$ cat config.mk
export PLATFORM = ihp-sg13g2
export DESIGN_NAME = avr_prefetch_queue_flat
export DESIGN_NICKNAME = d
export VERILOG_FILES = /design/src/rtl/avr_prefetch_queue_if.sv /design/src/rtl/avr_prefetch_queue.sv /design/src/flat_wrapper.sv
export SDC_FILE = /design/constraint.sdc
export NUM_CORES = 1
export LEC_CHECK = 0
export BUFFER_PORTS_ARGS = -buffer_cell sg13g2_buf_2
export CAP_MARGIN = 20
export CORE_AREA = 24 24 204 207
export DETAILED_ROUTE_END_ITERATION = 7
export DIE_AREA = 0 0 228 231
export HOLD_SLACK_MARGIN = 0.02
export PLACE_DENSITY = 0.85
export SLEW_MARGIN = 20
export SYNTH_ARGS = -nofsm -noshare
export SYNTH_HDL_FRONTEND = slang
export SYNTH_SLANG_ARGS = --single-unit
$ cat constraint.sdc
create_clock -name CLK -period 2.8 [get_ports CLK]
set_clock_uncertainty 0.1 [all_clocks]
set_input_delay 0.42 -clock CLK [delete_from_list [all_inputs] [get_ports CLK]]
set_output_delay 0.42 -clock CLK [all_outputs]
set_load 0.1 [all_outputs]
$ cat src/rtl/avr_prefetch_queue_if.sv
// Program-memory read bus used by the instruction prefetch queue.
//
// The prefetcher is the master. It holds pmem_addr stable while pmem_req is
// high and waits for pmem_ack. The memory is the slave. It returns pmem_data
// in the same cycle as pmem_ack.
//
// Signals:
//   pmem_addr  AW   word address of the read (master -> slave)
//   pmem_req   1    read request (master -> slave)
//   pmem_ack   1    read complete, pmem_data valid (slave -> master)
//   pmem_data  16   raw program word, little-endian byte order (slave -> master)
interface avr_prefetch_queue_if #(
   parameter int AW = 16
);
   logic [AW-1:0] pmem_addr;
   logic          pmem_req;
   logic          pmem_ack;
   logic [15:0]   pmem_data;

   modport master (
      output pmem_addr,
      output pmem_req,
      input  pmem_ack,
      input  pmem_data
   );

   modport slave (
      input  pmem_addr,
      input  pmem_req,
      output pmem_ack,
      output pmem_data
   );
endinterface

$ cat src/rtl/avr_prefetch_queue.sv
// Instruction prefetch stage placed in front of avr_cpu.
//
// The block fetches program words ahead of execution from a program memory
// with variable latency. It buffers up to DEPTH byte-swapped words, and tags
// each one with its word address. The oldest word is shown to the CPU as
// cur_instr/current_pc. The CPU consumes words, redirects the fetch stream,
// or holds, using pc_src and stall.
//
// Ports:
//   CLK          clock, all state changes on the rising edge
//   RST          synchronous, active-high reset
//   pc_src[2:0]  000 restart, 001 hold, 010 consume 1, 011 consume 2,
//                100 relative jump, 101 absolute jump, 11x hold
//   jmp[AW-1:0]  jump target (101) or signed offset (100)
//   stall        CPU is not consuming this cycle
//   cur_instr    head word, byte-swapped, 0 when the queue is empty
//   current_pc   address of the head word, or the fetch address when empty
//   instr_valid  queue is non-empty
//   pmem         program-memory bus (master side)
//
// Optional feature macro AVR_PF_NEXT_WORD_EN:
//   Adds the ports next_instr and next_valid, which show the entry after the
//   head. With the macro, pc_src 011 pops two words, but only when two are
//   present. Without the macro, 011 behaves like 010.
module avr_prefetch_queue #(
   parameter int DEPTH = 4,
   parameter int AW    = 16
) (
   input  logic          CLK,
   input  logic          RST,
   input  logic [2:0]    pc_src,
   input  logic [AW-1:0] jmp,
   input  logic          stall,
   output logic [15:0]   cur_instr,
   output logic [AW-1:0] current_pc,
   output logic          instr_valid,
`ifdef AVR_PF_NEXT_WORD_EN
   output logic [15:0]   next_instr,
   output logic          next_valid,
`endif
   avr_prefetch_queue_if.master pmem
);

   localparam int PW = $clog2(DEPTH);
   localparam logic [PW:0] DEPTH_C = (PW+1)'(DEPTH);

   typedef enum logic [1:0] {IDLE, WAIT, DISCARD} state_t;

   state_t        state_q;
   logic [15:0]   mem_q   [DEPTH];
   logic [AW-1:0] pcTag_q [DEPTH];
   logic [PW-1:0] rdPtr_q, rdPtr_d;
   logic [PW-1:0] wrPtr_q, wrPtr_d;
   logic [PW:0]   count_q, count_d;
   logic [AW-1:0] fetchPc_q;
   logic [AW-1:0] pmemAddr_q;
   logic          pmemReq_q;

   logic          redirect;
   logic          push;
   logic [PW:0]   popCount;
   logic [AW-1:0] target;
   logic [AW-1:0] headPc;

   // Head-of-queue view. It reads the registered entries directly, so a word
   // is visible in the cycle right after it is pushed.
   always_comb begin
      instr_valid = (count_q != '0);
      headPc      = instr_valid ? pcTag_q[rdPtr_q] : fetchPc_q;
      current_pc  = headPc;
      cur_instr   = instr_valid ? mem_q[rdPtr_q] : 16'h0000;
   end

`ifdef AVR_PF_NEXT_WORD_EN
   logic [PW-1:0] nextPtr;

   // The second entry is shown so the CPU can decode two-word instructions.
   always_comb begin
      nextPtr    = rdPtr_q + PW'(1);
      next_valid = (count_q >= (PW+1)'(2));
      next_instr = next_valid ? mem_q[nextPtr] : 16'h0000;
   end
`endif

   // Decode the CPU control. A redirect wins over everything else and
   // flushes the queue. A pop happens only when the CPU is not stalled and
   // a word is present. A push needs an ack on a request that is still live.
   always_comb begin
      redirect = (pc_src == 3'b000) || (pc_src == 3'b100) || (pc_src == 3'b101);
      case (pc_src)
         3'b000:  target = '0;
         3'b100:  target = headPc + jmp;
         default: target = jmp;
      endcase

      popCount = '0;
      if (!redirect && !stall && instr_valid) begin
         if (pc_src == 3'b010) begin
            popCount = (PW+1)'(1);
         end else if (pc_src == 3'b011) begin
`ifdef AVR_PF_NEXT_WORD_EN
            if (count_q >= (PW+1)'(2)) begin
               popCount = (PW+1)'(2);
            end
`else
            popCount = (PW+1)'(1);
`endif
         end
      end

      push = (state_q == WAIT) && pmem.pmem_ack && !redirect;

      if (redirect) begin
         count_d = '0;
         rdPtr_d = '0;
         wrPtr_d = '0;
      end else begin
         count_d = count_q + (PW+1)'(push) - popCount;
         rdPtr_d = rdPtr_q + PW'(popCount);
         wrPtr_d = wrPtr_q + PW'(push);
      end
   end

   // Request FSM and FIFO storage. Only one read is outstanding at a time.
   // The request address never changes while req is high and no ack has
   // arrived. If a redirect arrives during an outstanding read, the state
   // moves to DISCARD, so the stale word is dropped when it finally arrives.
   // After that, the next read is issued at the new fetch address.
   always_ff @(posedge CLK) begin
      if (RST) begin
         state_q    <= IDLE;
         rdPtr_q    <= '0;
         wrPtr_q    <= '0;
         count_q    <= '0;
         fetchPc_q  <= '0;
         pmemAddr_q <= '0;
         pmemReq_q  <= 1'b0;
      end else begin
         count_q <= count_d;
         rdPtr_q <= rdPtr_d;
         wrPtr_q <= wrPtr_d;
         if (push) begin
            mem_q[wrPtr_q]   <= {pmem.pmem_data[7:0], pmem.pmem_data[15:8]};
            pcTag_q[wrPtr_q] <= fetchPc_q;
         end

         case (state_q)
            IDLE: begin
               if (redirect) begin
                  fetchPc_q <= target;
               end else if (count_d < DEPTH_C) begin
                  state_q    <= WAIT;
                  pmemReq_q  <= 1'b1;
                  pmemAddr_q <= fetchPc_q;
               end
            end
            WAIT: begin
               if (pmem.pmem_ack) begin
                  if (redirect) begin
                     fetchPc_q  <= target;
                     pmemAddr_q <= target;
                  end else begin
                     fetchPc_q <= fetchPc_q + AW'(1);
                     if (count_d < DEPTH_C) begin
                        pmemAddr_q <= fetchPc_q + AW'(1);
                     end else begin
                        state_q   <= IDLE;
                        pmemReq_q <= 1'b0;
                     end
                  end
               end else if (redirect) begin
                  fetchPc_q <= target;
                  state_q   <= DISCARD;
               end
            end
            DISCARD: begin
               if (redirect) begin
                  fetchPc_q <= target;
               end
               if (pmem.pmem_ack) begin
                  state_q    <= WAIT;
                  pmemAddr_q <= redirect ? target : fetchPc_q;
               end
            end
            default: begin
               state_q   <= IDLE;
               pmemReq_q <= 1'b0;
            end
         endcase
      end
   end

   assign pmem.pmem_addr = pmemAddr_q;
   assign pmem.pmem_req  = pmemReq_q;

endmodule

$ cat src/flat_wrapper.sv
// flat-port wrapper written by rule: the top's interface ports become plain ports
module avr_prefetch_queue_flat 
#(
   parameter int DEPTH = 4,
   parameter int AW    = 16
)
  (CLK, RST, pc_src, jmp, stall, cur_instr, current_pc, instr_valid, pmem_pmem_addr, pmem_pmem_req, pmem_pmem_ack, pmem_pmem_data);
  avr_prefetch_queue_if #(.AW(AW)) pmem_i ();
  input  logic CLK;
  input  logic RST;
  input  logic [2:0] pc_src;
  input  logic [AW-1:0] jmp;
  input  logic stall;
  output logic [15:0] cur_instr;
  output logic [AW-1:0] current_pc;
  output logic instr_valid;
  output wire logic [$bits(pmem_i.pmem_addr)-1:0] pmem_pmem_addr;
  output wire logic [$bits(pmem_i.pmem_req)-1:0] pmem_pmem_req;
  input wire logic [$bits(pmem_i.pmem_ack)-1:0] pmem_pmem_ack;
  input wire logic [$bits(pmem_i.pmem_data)-1:0] pmem_pmem_data;
  assign pmem_pmem_addr = pmem_i.pmem_addr;
  assign pmem_pmem_req = pmem_i.pmem_req;
  assign pmem_i.pmem_ack = pmem_pmem_ack;
  assign pmem_i.pmem_data = pmem_pmem_data;
  avr_prefetch_queue #(.DEPTH(DEPTH), .AW(AW)) u_core (.CLK(CLK), .RST(RST), .pc_src(pc_src), .jmp(jmp), .stall(stall), .cur_instr(cur_instr), .current_pc(current_pc), .instr_valid(instr_valid), .pmem(pmem_i));
endmodule
==> metrics.md, run 1 <==
| Metric | Value |
|---|---|
| Power per cell area | 316 nW/um^2 |
| Worst min-delay path category | in -> reg |
| Final Util | 0.712 |
| DR iter-0 viols | approximately 870 |
| Count leader, synth | dfrbpq_1 |
| Dpl hpwl | 33.1 mm |
| Critical path type | reg -> reg |
| Reg2reg start | u_core.count_q[2] |
| Slew HR | 0.793 |
| First-pass GRT wire length | 66.8 mm |
| CP required | 2.93 ns |
| Via density | 6.72 |
| Die Span Y | 231 um |
| R2r setup slk | 0.18 ns |
| Fraction of layout cells with a size suffix above 1 | 0.112 |
| Worst-path fanout max | 8 |
| Die area | 52700 um^2 |
| Mean post-synth cell area | around 17 um^2 |
| Metal3 usage | 0.170 |
| Vias in the first global route | 9428 |
| CP top delay family | buffers and inverters |
| Netlist cell types | 36 |
| Crit share post-route | 0.937 |
| LEAKAGE | ~720 nW |
| Worst Hold End | u_core.mem_q[2][5] |
| Via Count | 9655 |
| WHS Path Cells | 2 |
| Clock Pin Slew Worst Setup and Hold Paths | 0.03 ns |
| Final worst slack | approximately 0.18 ns |
| Metal2 Use GR | 0.264 |
| Antenna Nets Post-Route | 0 |
| Worst Setup Start Kind | flip-flop |
| GR Util Metal4 | 0.0102 |
| Synth Cell Area | 19100 um^2 |
| DR WL/cell | 30.5 um |
| Top-level I/O count | 89 |
| Peak Freq | approximately 380 MHz |
| Primary FF master, synth | dfrbpq_1 |
| Total CTS buffers | 49 |
| Fin. Hold Viols | 0 |
| Nets | 1468 |
| Least-Margin Pin Slew | 0.520 ns |
| Drt total wl | 43.9 mm |
| Clock Latency Late Sink | 0.37 ns |
| Ant diodes | 0 |
| Clock Sink Count | 170 |
| Core Box Area | 32000 um^2 |
| Seq cells post-synth | 170 |
| Final setup fails | 0 |
| Crit end category | flip-flop |
| Maximum VDD drop | 7.40 mV |
| Root Buffer | buf_8 |
| Max-fanout violation count | 1 |
| Yosys warnings | 1 |
| Unrepaired setup endpoints after global routing | false |
| Total grt overflow | 0 |
| Top cells by count, synth | dfrbpq_1, mux2_1, nand2_1, o21ai_1 |
| Part of the Yosys area used for sequential elements | 0.435 |
| Residual DRC count | 0 |
| Antenna violations before repair | 0 |
| Slowest cell on crit path | mux2_1 |
| Final Non-Filler Cells | 1437 |
| Worst slack, placed | -0.000771 ns |
| Syn Inst Count | 1115 |
| Largest net degree at the start of global routing | 17 |
| Hold_sp | pmem_pmem_data[13] |
| Slew Limit Fails | 0 |
| Cell taking the most area after synthesis | dfrbpq_1 |
| Worst path cell trace | nor3_2 -> buf_8 -> inv_4 -> buf_1 -> buf_2 -> mux2_1 -> or2_1 -> a221oi_1 -> a221oi_1 -> or3_1 -> buf_1 -> a21oi_1 -> mux2_1 -> a21oi_1 -> nor2_1 -> nor4_1 |
| Max-cap violation count | 0 |
| Row cnt | 47 |
| CP bufs+invs | 5 |
| R2r endpoint | u_core.fetchPc_q[12] |
| Area growth syn-to-layout | 18.8% |
| Post-layout min period | 2.62 ns |
| Inst Count DP | 1372 |
| Worst EP arrival | around 2.8 ns |
| Top cell type's share of synthesized area | 0.435 |
| Clock buffer depth | 3 |
| Top Usage Layer GRT | Metal2 |
| Violated checks | fanout limit |
| Die Width | between 200 and 250 um |
| Outcome | finished with violations |
| CTS tree | built |
| Total chip power | 7.19 mW |
| RePlAce Congestion | 0.555 |
| GRT Util Overall | 0.109 |
| Detailed Routing Iterations Pass 1 | 5 |
| # Taps | 0 |
| IO Port Bufs | 88 |
| Starting Density | 0.599 |
| H-tree depth | 5 |
| FF-to-FF path depth | 16 |
| Top cells by area, synth | dfrbpq_1, mux2_1, mux4_1 |
| Hold Buf Count CTS | 0 |
| Crit-path max cell delay | 0.25 ns |
[where the power goes]
group / total [mW] / internal (mW) / switching (mW)
clock: 2.51 / 1.70 / 0.808
combinational: 1.03 / 0.386 / 0.648
sequential: 3.65 / 3.56 / 0.0911
[layout make-up]
class,instances,area [um^2]
timing repair buffer,207,1750
clock inverter,10,54.4
tie,170,1230
multi-input combinational,805,9740
sequential,170,8330
clock buffer,49,1500
inverter,26,147
fill,1425,9220
[layout by cell type (no fill, tap or decap), drive strengths merged]
| master | synthesis | layout |
|---|---|---|
| nor2 | 77 | 77 |
| nand2b | 9 | 9 |
| nor4 | 14 | 14 |
| a21o | 18 | 18 |
| nand3 | 34 | 34 |
| inv | 26 | 36 |
| o21ai | 94 | 94 |
| dfrbpq | 170 | 170 |
| or2 | 11 | 11 |
| a22oi | 20 | 20 |
| a21oi | 80 | 80 |
| nand3b | 8 | 8 |
| nor2b | 11 | 11 |
| and3 | 6 | 6 |
| xor2 | 12 | 12 |
| xnor2 | 12 | 12 |
| nand2 | 95 | 95 |
| or4 | 2 | 2 |
| and2 | 48 | 48 |
| and4 | 7 | 7 |
| a221oi | 23 | 23 |
| tiehi | 1 | 170 |
| or3 | 5 | 5 |
| nand4 | 20 | 20 |
| buf | 113 | 256 |
| mux2 | 138 | 138 |
| mux4 | 32 | 32 |
| nor3 | 29 | 29 |
[registers in the layout, summed over array words and instances, names as in the netlist]
| name | flops |
|---|---|
| u_core.pmem.pmem_req | 1 |
| u_core.rdPtr_q | 2 |
| u_core.wrPtr_q | 2 |
| u_core.mem_q | 64 |
| u_core.fetchPc_q | 16 |
| u_core.pmem.pmem_addr | 16 |
| u_core.state_q | 2 |
| u_core.pcTag_q | 64 |
| u_core.count_q | 3 |
[worst max-delay path by stage]
| stage | to | cells past startpoint | slack [ns] | start |
|---|---|---|---|---|
| detailed placement | u_core.pmem.pmem_addr[15] | 14 | -0.0008 | u_core.count_q[2] |
| global placement | u_core.fetchPc_q[15] | 14 | 0.07 | u_core.count_q[2] |
| CTS | u_core.pmem.pmem_addr[14] | 12 | 0.07 | u_core.rdPtr_q[0] |
| finish | u_core.fetchPc_q[12] | 16 | 0.18 | u_core.count_q[2] |
| global route | u_core.pmem.pmem_addr[9] | 14 | 0.009 | u_core.count_q[2] |
| floorplan | u_core.pmem.pmem_addr[3] | 11 | 0.24 | u_core.count_q[2] |
[routing by layer]
layer | share of wire | up-vias | routed length (um)
Metal1 | - | 4619 | -
Metal4 | 0.084 | 31 | 3670
Metal5 | 0.0027 | - | 120
Metal3 | 0.44 | 567 | 19200
Metal2 | 0.48 | 4438 | 20900
[cells by family (layout without fill, tap and decap cells)]
kind of cell              Yosys count  count (layout)  share of synthesized area
AOI/OAI and AO/OA                 235             235                      0.123
xor gates and xnor gates           24              24                     0.0182
buffers and inverters             139             292                     0.0566
DFF                               170             170                      0.435
muxes                             170             170                      0.195
other                               1             170                   0.000379
and+or+nand+nor                   376             376                      0.172
[metrics by stage]
step	TNS, ns	hold WS [ns]	cell area [um^2]
3_3_place_gp	0	0.174	21100
3_5_place_dp	-0.000771	0.173	21100
6_report	0	0.166	22800
2_1_floorplan	0	0.162	20400
5_1_grt	0	0.136	22800
4_1_cts	0	0.138	22700
[repair_timing]
action | CTS | global route
gates cloned | 0 | 0
setup endpoints to repair | 2 | 13
setup buffers | 2 | 4
pin swaps | 1 | 1
gates resized for setup | 1 | 5
No activity file was read; power rests on OpenSTA's default activity.
==> run 2: changes to the inputs <==
--- a/config.mk
+++ b/config.mk
@@ -12,6 +12,7 @@
 export DIE_AREA = 0 0 228 231
 export HOLD_SLACK_MARGIN = 0.02
 export PLACE_DENSITY = 0.85
+export SETUP_SLACK_MARGIN = 0.5
 export SLEW_MARGIN = 20
 export SYNTH_ARGS = -nofsm -noshare
 export SYNTH_HDL_FRONTEND = slang
==> metrics.md, run 2 (synthesized netlist as in run 1, its figures left out) <==
| Metric | Value |
|---|---|
| Critical path type | reg -> reg |
| Starting Density | 0.599 |
| Final Util | 0.733 |
| CTS tree | built |
| Max-cap violation count | 0 |
| Clock Sink Count | 170 |
| LEAKAGE | 705 nW |
| DRT Metal2 WL | 21.6 mm |
| Switch Pwr | between 1.5 and 2 mW |
| Vias in the first global route | 9838 |
| Nets | 1526 |
| RePlAce Congestion | 0.549 |
| Via Count | 10000 |
| Placed inst area | 21200 um^2 |
| Clock Latency Late Sink | 0.38 ns |
| Total chip power | approximately 7.3 mW |
| Combinational share of power | 0.151 |
| Worst Setup Start Kind | flip-flop |
| Die Span Y | 231 um |
| Root Buffer | buf_8 |
| Antenna Nets Post-Route | 0 |
| Final setup fails | 0 |
| Core Box Area | 32000 um^2 |
| Unrepaired setup endpoints after global routing | true |
| Peak Freq | 406 MHz |
| Residual DRC count | 0 |
| Switching Share | 0.219 |
| Total CTS buffers | 49 |
| Inst Count DP | 1383 |
| Slew Limit Fails | 0 |
| H-tree depth | 5 |
| Clock buffer depth | 3 |
| CP required | roughly 2.9 ns |
| Setup tns final | 0 ns |
| Worst-path fanout max | 8 |
| Violated checks | fanout limit |
| Worst path cell trace | buf_16 -> mux4_1 -> a221oi_1 -> a21o_1 -> nand4_1 -> buf_2 -> a221oi_1 -> o21ai_1 -> buf_2 -> nand4_1 -> nand3b_1 -> xnor2_1 -> mux2_2 -> a21oi_2 |
| CP bufs+invs | 3 |
| Metal4 wire length | 4.20 mm |
| Highest routed layer | Metal5 |
| Part of the power in registers | 0.500 |
| Fin. Hold Viols | 0 |
| Fillers | 1317 |
| Die area | around 53000 um^2 |
| Commonest non-fill, non-tap cells in the layout | tiehi, dfrbpq_1, buf_1 |
| Total grt overflow | 0 |
| Slew HR | 0.802 |
| Clock Pin Slew Worst Setup and Hold Paths | 0.03 ns |
| Slowest cell on crit path | mux4_1 |
| Final Non-Filler Cells | 1495 |
| Top-level I/O count | 89 |
| Final std cell area, no fill | 23400 um^2 |
| CP top delay family | compound AO/OA/AOI/OAI gates |
| Area growth syn-to-layout | 22.4% |
| Drt total wl | 45.8 mm |
| Crit end category | flip-flop |
| DR iter-0 viols | 901 |
| Top Registers | u_core.mem_q x64, u_core.pcTag_q x64 |
| Row cnt | 47 |
| Crit share post-route | 0.880 |
| Outcome | finished with violations |
| GRT Util Overall | 0.112 |
| Largest net degree at the start of global routing | 17 |
| Die Width | roughly 230 um |
| First-pass GRT wire length | 69.1 mm |
| Maximum VDD drop | 5.81 mV |
| Max-fanout violation count | 1 |
| Clock share of power | 0.348 |
| Hold Buf Count CTS | 0 |
| Via density | 6.70 |
| IO Port Bufs | 88 |
| Crit-path max cell delay | 0.26 ns |
| Detailed Routing Iterations Pass 1 | 5 |
| Commonest non-fill, non-tap cell in the layout | tiehi |
| Antenna violations before repair | 0 |
| Routed length on Metal3 | between 15 and 20 mm |
| Least-Margin Pin Slew | 0.497 ns |
| Dpl hpwl | about 33 mm |
| Power per cell area | ~310 nW/um^2 |
| Post-layout min period | roughly 2.5 ns |
| Internal power | 5.69 mW |
| Fraction of layout cells with a size suffix above 1 | 0.140 |
| Ant diodes | 0 |
| # Taps | 0 |
| DR WL/cell | 30.6 um |
| Worst EP arrival | 2.61 ns |
| Worst min-delay path category | in -> reg |
-- run 2: changes by cell type in the layout (fill, tap and decap cells not counted), moves of 3 or more --
| cell | previous run | this run |
|---|---|---|
| buf_1 | 103 | 147 |
| nor4_1 | 14 | 8 |
| and2_2 | 0 | 3 |
| mux2_2 | 1 | 9 |
| and2_1 | 48 | 45 |
| buf_2 | 98 | 110 |
| a21oi_1 | 80 | 70 |
| nor4_2 | 0 | 6 |
| a21oi_2 | 0 | 10 |
| mux2_1 | 137 | 129 |
-- run 2: final cells by class --
cell class	instances	area, um^2	share of cell area
multi-input cells	805	9900	0.423
flip-flops and latches	170	8330	0.356
repair buffers	265	2260	0.0963
clock buffers	49	1500	0.0642
tie cells	170	1230	0.0527
inverters	26	147	0.00627
clock inverters	10	54.4	0.00232
-- run 2: layer usage --
layer	global-route usage	vias to the layer above
Metal5	0	-
Metal2	0.277	4634
Metal4	0.0114	18
Metal3	0.172	623
Metal1	-	4736
-- run 2: power groups by stage --
stage | registers [mW] | logic, mW | clock network (mW)
2_1_floorplan | 3.70 | 0.723 | 0
3_3_place_gp | 3.66 | 0.981 | 0
3_5_place_dp | 3.67 | 0.998 | 0
4_1_cts | 3.64 | 1.04 | 2.54
5_1_grt | 3.66 | 1.17 | 2.66
6_report | 3.64 | 1.10 | 2.54
-- run 2: final timing paths --
| check | start | end | slack [ns] | depth (start not counted) |
|---|---|---|---|---|
| setup reg to reg | u_core.rdPtr_q[0] | u_core.fetchPc_q[13] | 0.33 | 14 |
| setup / recovery | u_core.rdPtr_q[0] | u_core.fetchPc_q[13] | 0.33 | 14 |
| hold reg to reg | u_core.pmem.pmem_addr[10] | u_core.pmem.pmem_addr[10] | 0.18 | 2 |
| hold / removal | pmem_pmem_data[3] | u_core.mem_q[1][11] | 0.16 | 2 |
-- run 2: repair_timing --
item | CTS | global route
setup endpoints to repair | 39 | 32
setup buffers | 35 | 18
gates resized for setup | 31 | 34
hold endpoints to repair | 0 | 0
pin swaps | 35 | 53
-- run 2: per-stage QoR --
step | worst slack, ns | hold slack [ns]
2_1_floorplan | 0.378 | 0.162
3_3_place_gp | 0.188 | 0.172
3_5_place_dp | 0.128 | 0.176
4_1_cts | 0.391 | 0.142
5_1_grt | 0.262 | 0.125
6_report | 0.335 | 0.163
==> run 3: changes to the inputs <==
--- a/config.mk
+++ b/config.mk
@@ -7,11 +7,11 @@
 export LEC_CHECK = 0
 export BUFFER_PORTS_ARGS = -buffer_cell sg13g2_buf_2
 export CAP_MARGIN = 20
-export CORE_AREA = 24 24 204 207
+export CORE_AREA = 24 24 221 224
 export DETAILED_ROUTE_END_ITERATION = 7
-export DIE_AREA = 0 0 228 231
+export DIE_AREA = 0 0 245 248
 export HOLD_SLACK_MARGIN = 0.02
-export PLACE_DENSITY = 0.85
+export PLACE_DENSITY = 0.73
 export SETUP_SLACK_MARGIN = 0.5
 export SLEW_MARGIN = 20
 export SYNTH_ARGS = -nofsm -noshare
==> metrics.md, run 3 (synthesized netlist as in run 1, its figures left out) <==
| Metric | Value |
|---|---|
| Outcome | finished with violations |
| Violated checks | fanout limit |
| Hold Buf Count CTS | 0 |
| IO Port Bufs | 88 |
| Slew HR | 0.793 |
| Core Box Area | 38700 um^2 |
| Tightest hold margin | 0.138 ns |
| Row cnt | 52 |
| Worst Setup Start Kind | flip-flop |
| Fillers | 2021 |
| Starting Density | 0.495 |
| Power per cell area | slightly above 300 nW/um^2 |
| DR WL/cell | 28.9 um |
| DR iter-0 viols | 672 |
| Clock buffer depth | 3 |
| CTS tree | built |
| Least-Margin Pin Slew | ~0.52 ns |
| Peak Freq | approximately 400 MHz |
| GRT Util Overall | 0.0908 |
| Ant diodes | 0 |
| R2r setup slk | ~0.29 ns |
| Critical path type | reg -> reg |
| Detailed Routing Iterations Pass 1 | 4 |
| R2r endpoint | u_core.fetchPc_q[7] |
| Die Width | 245 um |
| Post-layout min period | between 2 and 3 ns |
| Antenna Nets Post-Route | 0 |
| # Taps | 0 |
| Fraction of layout cells with a size suffix above 1 | 0.140 |
| Crit end category | flip-flop |
| Total CTS buffers | slightly below 50 |
| Largest net degree at the start of global routing | 17 |
| Commonest non-fill, non-tap cells in the layout | tiehi, dfrbpq_1, buf_1 |
| Worst min-delay path category | in -> reg |
| Dpl hpwl | 32.3 mm |
| Total grt overflow | 0 |
| Drt total wl | between 40 and 50 mm |
| Worst slack, placed | ~0.16 ns |
| Setup tns final | 0 ns |
| First-pass GRT wire length | 65.5 mm |
| Residual DRC count | 0 |
| LEAKAGE | around 1100 nW |
| Die Span Y | about 250 um |
| FF-to-FF path depth | 16 |
| Clock Sink Count | 170 |
| Max-cap violation count | 0 |
| Reg2reg start | u_core.rdPtr_q[0] |
| Top Registers | u_core.mem_q x64, u_core.pcTag_q x64 |
| Max-fanout violation count | 1 |
| Maximum VDD drop | 12.6 mV |
| Slew Limit Fails | 0 |
| Final setup fails | 0 |
| Commonest non-fill, non-tap cell in the layout | tiehi |
| Clock Latency Late Sink | about 0.38 ns |
| Top-level I/O count | approximately 90 |
| Root Buffer | buf_8 |
| Die area | 60800 um^2 |
| Worst-path fanout max | 6 |
| Unrepaired setup endpoints after global routing | true |
| Worst EP arrival | 2.65 ns |
| Reg area | 8330 um^2 |
| Setup crit start | u_core.rdPtr_q[0] |
| Footprint of the multi-input gates | 9890 um^2 |
| Critical Path End | u_core.fetchPc_q[7] |
| Fin. Hold Viols | 0 |
| Total chip power | 7.25 mW |
| RePlAce Congestion | approximately 0.52 |
| Antenna violations before repair | 0 |
| Clock Pin Slew Worst Setup and Hold Paths | 0.03 ns |
| Via Count | approximately 9500 |
| CP required | 2.94 ns |
| Crit share post-route | 0.897 |
| Nets | 1526 |
| Final worst slack | 0.288 ns |
| Vias in the first global route | 9451 |
| Via density | around 6.3 |
| Area growth syn-to-layout | 22.1% |
| H-tree depth | 5 |
run 3: cell count changes in the layout (fill, tap and decap cells not counted), moves of 3 or more:
cell    before  now
buf_4        2    7
buf_1      147  143
mux2_2       9    6
mux2_1     129  132
run 3: worst min-delay path by stage:
stage	startpoint	to	cells after the start
after floorplan	u_core.pcTag_q[2][10]	u_core.pcTag_q[2][10]	2
after global placement	u_core.pcTag_q[2][11]	u_core.pcTag_q[2][11]	2
after detailed placement	u_core.pcTag_q[3][11]	u_core.pcTag_q[3][11]	2
after CTS	RST	u_core.pmem.pmem_addr[2]	2
after global routing	RST	u_core.pmem.pmem_addr[2]	2
final	RST	u_core.pmem.pmem_addr[2]	2
run 3: through the flow:
step	instance area, um^2	std cells	util
floorplan	20500	1284	-
global placement	21100	1374	0.545
detailed placement	21100	1374	0.545
CTS	23100	1465	0.596
global route	23400	1495	0.605
finish	23400	1495	0.605
run 3: timing repair:
action | 4_1_cts | 5_1_grt
setup buffers | 32 | 30
resized for setup | 37 | 20
pin swaps | 33 | 56
setup endpoints to repair | 47 | 57
run 3: final cells by class:
class	count	area share
inverters	26	0.00628
tie cells	170	0.0528
flip-flops and latches	170	0.356
repair buffers	265	0.0952
clock inverters	10	0.00233
clock buffers	49	0.0643
multi-input cells	805	0.423
run 3: metal layers:
metal,wire (um),vias to the layer above,global-route usage
Metal5,36,-,0
Metal4,2720,6,0.00582
Metal3,20000,378,0.153
Metal2,20500,4358,0.211
Metal1,-,4737,-
run 3: worst max-delay path, cell delays in order, from the launching register on:
cell      delay, ns
dfrbpq_2       0.24
buf_8          0.11
mux4_1         0.26
a221oi_1       0.18
a21o_1         0.13
nand4_1        0.15
buf_1          0.11
buf_2          0.08
a22oi_1        0.14
buf_1          0.12
xor2_1         0.14
and2_1         0.12
o21ai_1        0.09
buf_1          0.09
a221oi_1       0.17
a21oi_1        0.07
nor2_1         0.08
run 3: power breakdown:
| group | internal, mW | switching [mW] | total (mW) |
|---|---|---|---|
| Sequential | 3.56 | 0.0809 | 3.64 |
| Clock | 1.70 | 0.824 | 2.53 |
| Combinational | 0.425 | 0.660 | 1.09 |
